===== config.mk =====
export PLATFORM = ihp-sg13g2
export DESIGN_NAME = network_if_fifo_flat
export DESIGN_NICKNAME = d
export VERILOG_FILES = /design/src/rtl/network_if_if.sv /design/src/rtl/network_if_fifo.sv /design/src/flat_wrapper.sv
export SDC_FILE = /design/constraint.sdc
export NUM_CORES = 1
export LEC_CHECK = 0
export ABC_AREA = 1
export BUFFER_PORTS_ARGS = -buffer_cell sg13g2_buf_2
export CORE_MARGIN = 24
export CORE_UTILIZATION = 60
export DETAILED_ROUTE_END_ITERATION = 16
export PLACE_DENSITY_LB_ADDON = 0.15
export SYNTH_ARGS = -nofsm -noshare
export SYNTH_HDL_FRONTEND = slang
export SYNTH_SLANG_ARGS = --single-unit
export TNS_END_PERCENT = 5

===== constraint.sdc =====
create_clock -name clk -period 2.15 [get_ports clk]
set_clock_uncertainty 0.2 [all_clocks]
set_input_delay 0.215 -clock clk [delete_from_list [all_inputs] [get_ports clk]]
set_output_delay 0.215 -clock clk [all_outputs]
set_load 0.01 [all_outputs]

===== src/rtl/network_if_if.sv =====
// network_if: {val,id} stream bundle with valid/ready handshake
//   val    payload, VAL_WIDTH bits
//   id     opaque tag, ID_WIDTH bits
//   valid  source has a beat
//   ready  sink accepts the beat
//   master drives val/id/valid, slave drives ready
interface network_if #(
    parameter int VAL_WIDTH = 32,
    parameter int ID_WIDTH  = 8
);
    logic [VAL_WIDTH-1:0] val;
    logic [ID_WIDTH-1:0]  id;
    logic                 valid;
    logic                 ready;
    modport master (output val, id, valid, input ready);
    modport slave  (input val, id, valid, output ready);
endinterface


===== src/rtl/network_if_fifo.sv =====
// network_if_fifo: synchronous FIFO buffering network_if beats with registered head output
//   clk, rst   clock and synchronous active-high reset
//   in         network_if.slave, write side; in.ready never depends on out.ready
//   out        network_if.master, read side; head comes from a register
//   level      occupancy (only with NETWORK_IF_FIFO_STATS_EN)
//   max_level  sticky occupancy high-water mark (only with NETWORK_IF_FIFO_STATS_EN)
module network_if_fifo #(
    parameter int DEPTH     = 8,
    parameter int VAL_WIDTH = 32,
    parameter int ID_WIDTH  = 8
) (
    input  logic      clk,
    input  logic      rst,
    network_if.slave  in,
    network_if.master out
`ifdef NETWORK_IF_FIFO_STATS_EN
    ,
    output logic [$clog2(DEPTH):0] level,
    output logic [$clog2(DEPTH):0] max_level
`endif
);
    localparam int AW = $clog2(DEPTH);
    localparam int W  = VAL_WIDTH + ID_WIDTH;
    localparam logic [AW:0] FULL = (AW + 1)'(DEPTH);
    logic [W-1:0]  mem_q [DEPTH];
    logic [W-1:0]  head_q, head_d;
    logic [AW:0]   wr_ptr_q, wr_ptr_d, rd_ptr_q, rd_ptr_d, count, count_d;
    logic          push, pop;
    assign in.ready  = !rst && (count != FULL);
    assign out.valid = count != '0;
    assign {out.val, out.id} = head_q;
    // The head register is loaded with the beat that will be at the front after
    // this edge: the incoming beat when it lands in an otherwise empty FIFO,
    // otherwise the stored entry at the new read pointer; it holds while empty.
    always_comb begin
        count    = wr_ptr_q - rd_ptr_q;
        push     = in.valid && in.ready;
        pop      = out.valid && out.ready;
        wr_ptr_d = wr_ptr_q + {{AW{1'b0}}, push};
        rd_ptr_d = rd_ptr_q + {{AW{1'b0}}, pop};
        count_d  = wr_ptr_d - rd_ptr_d;
        head_d   = (push && rd_ptr_d == wr_ptr_q) ? {in.val, in.id}
                 : (count_d != '0) ? mem_q[rd_ptr_d[AW-1:0]] : head_q;
    end
    always_ff @(posedge clk) begin
        if (rst) begin
            wr_ptr_q <= '0;
            rd_ptr_q <= '0;
            head_q   <= '0;
        end else begin
            wr_ptr_q <= wr_ptr_d;
            rd_ptr_q <= rd_ptr_d;
            head_q   <= head_d;
        end
    end
    always_ff @(posedge clk) begin
        if (push) mem_q[wr_ptr_q[AW-1:0]] <= {in.val, in.id};
    end
`ifdef NETWORK_IF_FIFO_STATS_EN
    always_ff @(posedge clk) begin
        if (rst) begin
            level     <= '0;
            max_level <= '0;
        end else begin
            level     <= count_d;
            max_level <= (count_d > max_level) ? count_d : max_level;
        end
    end
`endif
endmodule


===== src/flat_wrapper.sv =====
// flat-port wrapper written by rule: the top's interface ports become plain ports
module network_if_fifo_flat 
#(
    parameter int DEPTH     = 8,
    parameter int VAL_WIDTH = 32,
    parameter int ID_WIDTH  = 8
)
  (clk, rst, in_val, in_id, in_valid, in_ready, out_val, out_id, out_valid, out_ready);
  network_if #(.VAL_WIDTH(VAL_WIDTH), .ID_WIDTH(ID_WIDTH)) in_i ();
  network_if #(.VAL_WIDTH(VAL_WIDTH), .ID_WIDTH(ID_WIDTH)) out_i ();
  input  logic clk;
  input  logic rst;
  input wire logic [$bits(in_i.val)-1:0] in_val;
  input wire logic [$bits(in_i.id)-1:0] in_id;
  input wire logic [$bits(in_i.valid)-1:0] in_valid;
  output wire logic [$bits(in_i.ready)-1:0] in_ready;
  output wire logic [$bits(out_i.val)-1:0] out_val;
  output wire logic [$bits(out_i.id)-1:0] out_id;
  output wire logic [$bits(out_i.valid)-1:0] out_valid;
  input wire logic [$bits(out_i.ready)-1:0] out_ready;
  assign in_i.val = in_val;
  assign in_i.id = in_id;
  assign in_i.valid = in_valid;
  assign in_ready = in_i.ready;
  assign out_val = out_i.val;
  assign out_id = out_i.id;
  assign out_valid = out_i.valid;
  assign out_i.ready = out_ready;
  network_if_fifo #(.DEPTH(DEPTH), .VAL_WIDTH(VAL_WIDTH), .ID_WIDTH(ID_WIDTH)) u_core (.clk(clk), .rst(rst), .in(in_i), .out(out_i));
endmodule

==> results.md, run 1 <==
- Outcome: finished, violations left
- Failing checks: negative setup slack
- R2r setup slk: -0.06 ns
- Worst EP arrival: 2.21 ns
- # H-tree levels: 3
- Largest net degree at the start of global routing: 9
- Max-fanout violation count: 0
- Endpoints failing setup: 26
- Metal3 wire len: 31.01 mm
- Gr ovfl total: 0
- Setup TNS: -0.2643 ns
- Max Cap Viol: 0
- Detailed Place HPWL: 54.68 mm
- Vias: 16960
- Mean post-synth cell area: 15.93 sq um
- Synth Cell Area: 35370 sq um
- Yosys cell types: 27
- Hold worst-path end: u_core.head_q[17]
- Final Cell Area: 43440 sq um
- Seq cells post-synth: 368
- Fin crit share: 102.6%
- Slowest CP cell: dfrbpq_1
- Synth-to-Final Area Change: 22.83%
- Dpl cells: 2852
- Global-route wire length before repair: 112.9 mm
- Hold depth: 5
- Yosys warns: 1
- P per Cell Area: 498.7 nW/um^2
- Area after DPL: 39680 sq um
- RSZ-0062 raised after global routing: true
- Hold path start: in_val[9]
- Antenna diode count: 0
- Critical Path Stages: 21
- First-pass DRT Iterations: 5
- Crit path capture type: register
- CTS buffer count: 55
- Vias per Instance: 5.711
- Maximum clock rate: 0.4533 GHz
- Crit path max-delay family: simple AND/OR/NAND/NOR gates
- Die X: 290.8 um
- # Taps: 0
- Metal4 WL: 3.136 mm
- Starting Density: 61.27%
- Final Hold Vio Count: 0
- CTS Buffer Depth: 3
- Crit path largest cell delay: 0.18 ns
- Worst hold margin: 0.02099 ns
- Top cells by area, synth: dfrbpq_1 (51%), nand3_1 (9.5%), o21ai_1 (8.3%), nand2_1 (7.2%), nand3b_1 (4.3%)
- Crit path cell chain: buf_8 > inv_16 > nor2_2 > nor2_2 > nand2_2 > nand2_2 > nand2_2 > nand3_1 > nand2_2 > nor2_2 > nand3_1 > buf_4 > buf_1 > buf_8 > buf_2 > buf_2 > nand3b_1 > nand3_1 > nand3_1 > nand3_1 > a21oi_2
- Clk root buf: buf_8
- Number of port buffers: 85
- Die Ht: 290.8 um
- Worst-case reg-to-reg path depth: 21
- Max VDD drop: 0.01388 V
- RR Endpoint: u_core.head_q[1]
- Clk sinks: 368
- Wirelength per Cell: 24.43 um
- R2R Path Start: u_core.wr_ptr_q[1]
- DIE AREA: 84560 sq um
- Slew margin rel.: 87.14%
- Iter 0 DRT Violations: 1073
- Post-route ant nets: 0
- Cell Count, Final, Fillers Out: 2970
- Wire length on Metal2: 38.41 mm
- CTS tree: done
- Least-Margin Pin Slew: 0.3224 ns
- Final-report max-slew violation count: 0
- PnR worst setup slack: -0.05585 ns
- Worst skew pair latency: 0.33 ns
- Core area: 57730 sq um
- Initial antenna violation count: 0
- Most numerous cell on the critical path: nand3_1
- Area leader, netlist: dfrbpq_1
- Drc violations: 0
- Critical Path RT: 2.15 ns
- Tmin final: 2.206 ns
- Clock-pin slew of the registers on the worst-case setup and hold paths: 0.03 ns
- Gp weighted congestion: 0.4983
- CP Max Fanout: 8
- Tot Pwr: 21.66 mW
- Register area share after synthesis: 50.97%
- Crit Path Category: reg -> reg
- IO Pins: 86
- P_leak: 1172 nW
- Share of layout cells above drive strength 1: 15.52%
- WP buf/inv: 7
- Row count: 63
- Worst hold path type: in -> reg
- Post-synthesis cell count: 2220
- Setup crit start kind: register
- Final WL: 72.56 mm
- Synth top area share: 50.97%
- Nets: 3014
- Util after Layout: 75.25%
- Vias in the first global route: 16880
- All-Layer GR Usage: 11.00%
- Setup Slack @ Placement: -0.2259 ns
[worst reg2reg max path, stage delays in order, from the launching register on]
cell and delay, ns:
dfrbpq_1 0.18, buf_8 0.09, inv_16 0.02, nor2_2 0.03
nor2_2 0.08, nand2_2 0.08, nand2_2 0.05, nand2_2 0.05
nand3_1 0.08, nand2_2 0.08, nor2_2 0.06, nand3_1 0.09
buf_4 0.12, buf_1 0.11, buf_8 0.10, buf_2 0.12
buf_2 0.11, nand3b_1 0.05, nand3_1 0.12, nand3_1 0.07
nand3_1 0.13, a21oi_2 0.08
[layout by cell type, fill, tap and decap left out, drive strengths merged]
cell type    instances
nor2b                1
a21oi               41
dlygate4sd3         35
and2                 1
tiehi              368
nor2               101
dfrbpq             368
inv                132
o21ai              322
nand2b             160
nand3b             120
xor2                 3
buf                538
nand3              371
xnor2                9
nor3                 2
nand4                2
nand2              396
[per-layer routing]
layer / share of wire, % / GRT usage [%] / up-vias
Metal5: 0.0014 / 0 / -
Metal4: 4.3 / 0.3290 / 2
Metal3: 43 / 17.15 / 470
Metal2: 53 / 27.60 / 7693
Metal1: - / - / 8797
[state kept, by name (all words and copies together) (netlist names)]
| signal | flops |
|---|---|
| u_core.mem_q | 320 |
| u_core.head_q | 40 |
| u_core.rd_ptr_q | 4 |
| u_core.wr_ptr_q | 4 |
[synthesized netlist by cell type]
library cell and number:
o21ai_1 322, dfrbpq_1 368, nand2_2 44, and2_1 1
buf_1 93, buf_4 12, buf_2 44, nor3_1 2
inv_16 2, tiehi 1, nand4_1 2, inv_8 1
a21oi_1 1, buf_16 14, xnor2_1 9, nor2_1 72
inv_1 117, inv_4 12, a21oi_2 40, nand2b_1 160
nand2_1 352, nor2_2 29, nand3_1 371, nor2b_1 1
nand3b_1 120, xor2_1 3, buf_8 27
[worst max path at each step]
| stage | startpoint | end | slack [ns] |
|---|---|---|---|
| after floorplan | u_core.wr_ptr_q[1] | u_core.head_q[21] | 0.15 |
| after global placement | u_core.wr_ptr_q[1] | u_core.head_q[26] | -0.11 |
| after detailed placement | u_core.wr_ptr_q[1] | u_core.head_q[30] | -0.23 |
| after CTS | u_core.wr_ptr_q[1] | u_core.head_q[22] | -0.03 |
| after global routing | u_core.wr_ptr_q[1] | u_core.head_q[1] | -0.16 |
| final | u_core.wr_ptr_q[1] | u_core.head_q[1] | -0.06 |
[repair_timing]
item                                    CTS  global route
resized for setup                        12           108
hold endpoints to repair                 70             0
hold buffers                             35             0
endpoints found under the setup margin   57            84
setup buffers                             9            17
pin swaps                                 5            40
[where the power goes]
part	internal (mW)	switching, mW
clock	3.53	1.96
combinational	2.10	2.55
sequential	11.0	0.475
total	16.7	4.99
[logic make-up after synthesis]
logic type / count (synthesis) / synth area share (%)
and+or+nand+nor: 1154 / 29.04
AOI/OAI and AO/OA: 363 / 9.927
buffers and inverters: 322 / 9.542
DFF: 368 / 50.97
other: 1 / 0.02052
xor gates and xnor gates: 12 / 0.4925
[layout make-up]
class | instances | area [sq um]
Tie cell | 368 | 2671
Multi-Input combinational cell | 1529 | 14030
Inverter | 132 | 854.6
Timing Repair Buffer | 516 | 5465
Sequential cell | 368 | 18030
Clock buffer | 57 | 2390
Fill cell | 2592 | 14280
No activity file was read; power rests on OpenSTA's default activity.
==> run 2: changes to the inputs <==
Settings changed: CTS_BUF_LIST set to sg13g2_buf_8, TNS_END_PERCENT 5 to 10.
==> run 2 against run 1 <==
Against the previous run:
- the run still ends with negative setup slack unresolved
- power fell by 9.0%
- die area unchanged
- final cell count fell by 0.27%
- wire length down 1.4%
- critical endpoint is now u_core.head_q[8]
- core utilization decreased by 2.2 points
- largest cell class unchanged
- global-route usage decreased by 0.14 points
- register-to-register slack improved by 0.03 ns
- sequential share of layout area is 1.2 points higher
- design area shrank 2.9%
- flip-flop and latch count unchanged
- non-clock buffer count fell by 8
==> results.md, run 2 (same netlist as run 1, synthesis figures left out) <==
- Outcome: finished, violations left
- Failing checks: negative setup slack
- Crit Path Category: reg -> reg
- Final WL: 71.53 mm
- Reg area: 18030 sq um
- Share of layout cells above drive strength 1: 15.16%
- P per Cell Area: 467.6 nW/um^2
- Vias: 16870
- Wirelength per Cell: 24.15 um
- Clock-pin slew of the registers on the worst-case setup and hold paths: 0.03 ns
- Die Ht: 290.8 um
- Initial antenna violation count: 0
- Metal4 WL: 2.817 mm
- RSZ-0062 raised after global routing: true
- R2R Path Start: u_core.wr_ptr_q[2]
- Worst skew pair latency: 0.30 ns
- Crit path capture type: register
- Slew margin rel.: 87.37%
- Vias in the first global route: 16810
- Footprint of the multi-input gates: 14010 sq um
- Hold depth: 5
- Least-Margin Pin Slew: 0.3167 ns
- Drc violations: 0
- IO Pins: 86
- Largest net degree at the start of global routing: 9
- Dpl cells: 2852
- R2r setup slk: -0.03 ns
- Metal3 wire len: 30.87 mm
- Most numerous cell on the critical path: nand2_2
- Tmin final: 2.176 ns
- Antenna diode count: 0
- PnR worst setup slack: -0.02575 ns
- Clock power frac: 18.5%
- Nets: 3006
- Worst hold margin: 0.01814 ns
- Synth-to-Final Area Change: 19.25%
- Setup TNS: -0.2341 ns
- CTS Buffer Depth: 3
- P_leak: 1212 nW
- Row count: 63
- First-pass DRT Iterations: 5
- # H-tree levels: 3
- Final Hold Vio Count: 0
- Crit path cell chain: buf_8 > inv_16 > nor2_2 > nor2_2 > nand2_2 > nand2_2 > nand2_2 > nand3_1 > nand3_1 > buf_2 > o21ai_1 > nand3_1 > o21ai_1 > nand2_2 > buf_4 > buf_8 > buf_2 > nor2_1 > nor2_2 > a21oi_2
- Sw power: 4.679 mW
- Crit path largest cell delay: 0.18 ns
- Leading cell type in the layout, fill and taps excluded: nand3_1
- Critical Path RT: 2.12 ns
- Worst-case reg-to-reg path depth: 20
- Max-fanout violation count: 0
- Starting Density: 61.27%
- Logic pwr share: 23.3%
- Most frequent cells in the layout: nand3_1 (371), dfrbpq_1 (368), tiehi (368)
- Iter 0 DRT Violations: 1091
- Global-route wire length before repair: 111.6 mm
- Worst setup path start: u_core.wr_ptr_q[2]
- Hold path start: in_val[3]
- Cell Count, Final, Fillers Out: 2962
- DR top layer: Metal5
- DIE AREA: 84560 sq um
- RR Endpoint: u_core.head_q[8]
- Worst EP arrival: 2.15 ns
- All-Layer GR Usage: 10.85%
- Final-report max-slew violation count: 0
- CP Max Fanout: 6
- CTS tree: done
- WP buf/inv: 6
- Pint: 15.04 mW
- Worst hold path type: in -> reg
- Setup crit start kind: register
- Setup Slack @ Placement: -0.2259 ns
- Detailed Place HPWL: 54.68 mm
- Core area: 57730 sq um
- Max Cap Viol: 0
- Fillers: 2706
- Post-route ant nets: 0
- Clk root buf: buf_8
- # Taps: 0
- Vias per Instance: 5.694
- Number of port buffers: 85
- Clk sinks: 368
- Max VDD drop: 0.01054 V
- Sw Share: 23.73%
- Slowest CP cell: dfrbpq_1
- CTS buffer count: 55
- Hold worst-path end: u_core.head_q[11]
- Crit path max-delay family: simple AND/OR/NAND/NOR gates
- Gr ovfl total: 0
- Endpoints failing setup: 17
- Die X: 290.8 um
- Sequential power share: 58.3%
- Tot Pwr: 19.72 mW
- Max FFs per register: 320
- Fin crit share: 101.2%
- Wire length on Metal2: 37.74 mm
- Maximum clock rate: 0.4596 GHz
- Gp weighted congestion: 0.4983
[run 2: per-stage QoR]
step | area [sq um] | util, %
3_3_place_gp | 39680 | 68.74
5_1_grt | 42170 | 73.06
4_1_cts | 41600 | 72.06
3_5_place_dp | 39680 | 68.74
2_1_floorplan | 38030 | -
6_report | 42170 | 73.06
[run 2: power by group through the flow]
stage	clock (mW)	sequential, mW	combinational (mW)
floorplan	0	11.5	3.24
global placement	0	11.6	4.10
detailed placement	0	11.6	4.23
CTS	3.67	11.5	4.33
global route	3.92	11.6	5.10
finish	3.64	11.5	4.59
[run 2: worst max path at each step]
| stage | end | slack [ns] | cells after the start |
|---|---|---|---|
| finish | u_core.head_q[8] | -0.03 | 20 |
| CTS | u_core.head_q[33] | -0.04 | 18 |
| global placement | u_core.head_q[26] | -0.11 | 19 |
| detailed placement | u_core.head_q[30] | -0.23 | 19 |
| global route | u_core.head_q[4] | -0.15 | 21 |
| floorplan | u_core.head_q[21] | 0.15 | 23 |
[run 2: tightest hold or removal path, delay by kind of cell]
| kind | cells | cell delay (ns) |
|---|---|---|
| and+or+nand+nor | 2 | 0.12 |
| buffers and inverters | 2 | 0.10 |
| AOI/OAI and AO/OA | 1 | 0.06 |
[run 2: repair_timing]
action,in CTS,in global routing
pin swaps,5,30
gates cloned,0,0
setup endpoints to repair,57,84
setup buffers,9,16
gates resized for setup,8,93
hold buffers,28,0
hold endpoints to repair,58,0
[run 2: area by class of cell]
| type | instances | share of cell area, % |
|---|---|---|
| sequential | 368 | 42.75 |
| multi-input combinational | 1529 | 33.22 |
| timing repair buffer | 508 | 12.48 |
| tie | 368 | 6.333 |
| clock buffer | 57 | 3.188 |
| inverter | 132 | 2.026 |
[run 2: routing by layer]
metal	GRT usage, %	vias to the layer above
Metal3	17.12	423
Metal4	0.3341	16
Metal2	26.98	7658
Metal5	0	-
Metal1	-	8768
==> run 3: changes to the inputs <==
Settings changed: ABC_AREA 1 to 0, CAP_MARGIN set to 20, GPL_ROUTABILITY_DRIVEN set to 0.
==> run 3 against run 2 <==
Against the previous run:
- the run still ends with negative setup slack unresolved
- maximum frequency down 0.64%
- count of clock-buffer cells in the layout unchanged
- first-iteration DRC count down 45%
- synthesized area down 7.2%
- flip-flop and latch count unchanged
- critical path depth down 9
- combinational power down 51%
- power down 17%
- non-clock buffer count down 113
- largest power group unchanged
==> results.md, run 3 <==
- Synth Cell Area: 32820 sq um
- Yosys warns: 1
- Seq cells post-synth: 368
- Clk root buf: buf_8
- Maximum clock rate: 0.4567 GHz
- PnR worst setup slack: -0.03978 ns
- CP Max Fanout: 8
- Mean post-synth cell area: 22.16 sq um
- Sequential power share: 64.5%
- Number of port buffers: 85
- Leading cell type in the layout, fill and taps excluded: mux2_1
- Starting Density: 60.88%
- P_leak: 1185 nW
- Dpl cells: 1994
- Row count: 61
- Crit Path Category: reg -> reg
- Synth cell count leaders: mux2_1 (440), dfrbpq_1 (368), nor2_1 (96), buf_1 (93), a21oi_1 (46)
- DIE AREA: 79450 sq um
- # H-tree levels: 3
- Wirelength per Cell: 27.73 um
- RSZ-0062 raised after global routing: true
- Critical Path RT: 2.09 ns
- Post-synthesis cell count: 1481
- Final Hold Vio Count: 0
- Clock-pin slew of the registers on the worst-case setup and hold paths: 0.03 ns
- Max FFs per register: 320
- Vias: 12250
- CTS tree: done
- Max-fanout violation count: 0
- Initial antenna violation count: 0
- Area leader, netlist: dfrbpq_1
- Top cells by area, synth: dfrbpq_1 (55%), mux2_1 (24%), nor2_1 (2.1%), buf_1 (2.1%), a221oi_1 (1.9%)
- Sw power: 2.925 mW
- Clock power frac: 21.9%
- Die X: 281.9 um
- DR top layer: Metal5
- First-pass DRT Iterations: 5
- Most frequent cells in the layout: mux2_1 (440), tiehi (368), dfrbpq_1 (364)
- Share of layout cells above drive strength 1: 14.17%
- Nets: 2176
- Clk sinks: 368
- Max VDD drop: 0.004214 V
- Setup TNS: -0.06470 ns
- Final WL: 59.12 mm
- Pint: 13.54 mW
- Most common cell in the netlist: mux2_1
- Largest net degree at the start of global routing: 9
- Synth-to-Final Area Change: 20.46%
- Die Ht: 281.9 um
- CTS Buffer Depth: 3
- Tot Pwr: 16.46 mW
- Register area share after synthesis: 54.93%
- Crit path capture type: register
- Iter 0 DRT Violations: 602
- Worst EP arrival: 2.13 ns
- Yosys cell types: 34
- Setup crit start kind: register
- Outcome: finished, violations left
- IO Pins: 86
- Sw Share: 17.76%
- Cell Count, Final, Fillers Out: 2132
- Logic pwr share: 13.6%
- Max Cap Viol: 0
- Tmin final: 2.190 ns
- Fin crit share: 101.9%
- Slew margin rel.: 86.92%
- # Taps: 0
- Antenna diode count: 0
- Detailed Place HPWL: 43.05 mm
- Primary FF master, synth: dfrbpq_1
- Vias per Instance: 5.747
- Global-route wire length before repair: 90.21 mm
- Metal4 WL: 1.601 mm
- CTS buffer count: 55
- Final Cell Area: 39530 sq um
- Worst hold path type: reg -> reg
- Drc violations: 0
- Endpoints failing setup: 2
- Core area: 53900 sq um
- Synth top area share: 54.93%
- Least-Margin Pin Slew: 0.3279 ns
- Gr ovfl total: 0
- Metal3 wire len: 25.71 mm
- All-Layer GR Usage: 9.414%
- Final-report max-slew violation count: 0
- Vias in the first global route: 12900
- Failing checks: negative setup slack
- Worst skew pair latency: 0.30 ns
- Post-route ant nets: 0
- Wire length on Metal2: 31.79 mm
- Area after DPL: 36670 sq um
- P per Cell Area: 416.5 nW/um^2
==> run 3: cell types whose count changed after synthesis, sizes merged, moves of 88 or more <==
cell	delta
mux2	+440
nand3b	-119
nand2	-350
inv	-88
nand2b	-118
nand3	-326
o21ai	-278
==> run 3: per-stage QoR <==
step	hold WS, ns	worst slack (ns)	utilization [%]
after detailed placement	0.09798	-0.1064	68.03
after global placement	0.09060	-0.08495	68.03
after global routing	0.1229	-0.2191	73.34
after floorplan	0.09676	0.1909	-
after CTS	-0.07261	-0.005100	71.89
final	0.1056	-0.03978	73.34
==> run 3: final timing paths <==
path / start / endpoint / slack (ns) / cells past startpoint
setup / recovery: u_core.wr_ptr_q[2] / u_core.head_q[17] / -0.04 / 11
hold / removal: u_core.head_q[25] / u_core.head_q[25] / 0.11 / 2
setup reg to reg: u_core.wr_ptr_q[2] / u_core.head_q[17] / -0.04 / 11
hold reg to reg: u_core.head_q[25] / u_core.head_q[25] / 0.11 / 2
==> run 3: cell type report <==
class | instances | area [sq um]
timing repair buffer | 395 | 4647
fill | 2216 | 14370
sequential | 368 | 18040
inverter | 44 | 239.5
clock buffer | 57 | 1344
multi-input combinational | 900 | 12590
tie | 368 | 2671
==> run 3: power by group through the flow <==
| stage | clock, mW | sequential [mW] | combinational [mW] |
|---|---|---|---|
| floorplan | 0 | 10.7 | 1.38 |
| global placement | 0 | 10.7 | 1.95 |
| detailed placement | 0 | 10.7 | 1.99 |
| CTS | 3.63 | 10.6 | 2.06 |
| global route | 3.87 | 10.7 | 2.45 |
| finish | 3.61 | 10.6 | 2.23 |
==> run 3: timing repair <==
item,CTS,global route
hold buffers,38,1
endpoints found under the setup margin,70,156
setup buffers,12,37
pin swaps,9,59
gates resized for setup,9,77
hold endpoints to repair,65,4
==> run 3: critical path: stages (launching register included) <==
cell and delay [ns]:
dfrbpq_1 0.19, xnor2_1 0.17, nand4_1 0.23, a221oi_1 0.26
buf_2 0.16, buf_16 0.09, buf_4 0.11, buf_2 0.12
mux2_1 0.11, nor2_1 0.03, or4_1 0.20, a221oi_1 0.16
==> run 3: kinds of logic after synthesis <==
family	share of synthesized area [%]
compound gates	4.682
flops	54.93
other cells	0.02212
simple gates	8.503
mux	24.33
buf+inv	6.955
xor+xnor	0.5750
==> run 3: routing by layer <==
| metal | vias to the layer above | GRT usage [%] |
|---|---|---|
| Metal5 | - | 0 |
| Metal4 | 2 | 0.2880 |
| Metal3 | 258 | 15.10 |
| Metal2 | 5560 | 23.09 |
| Metal1 | 6433 | - |
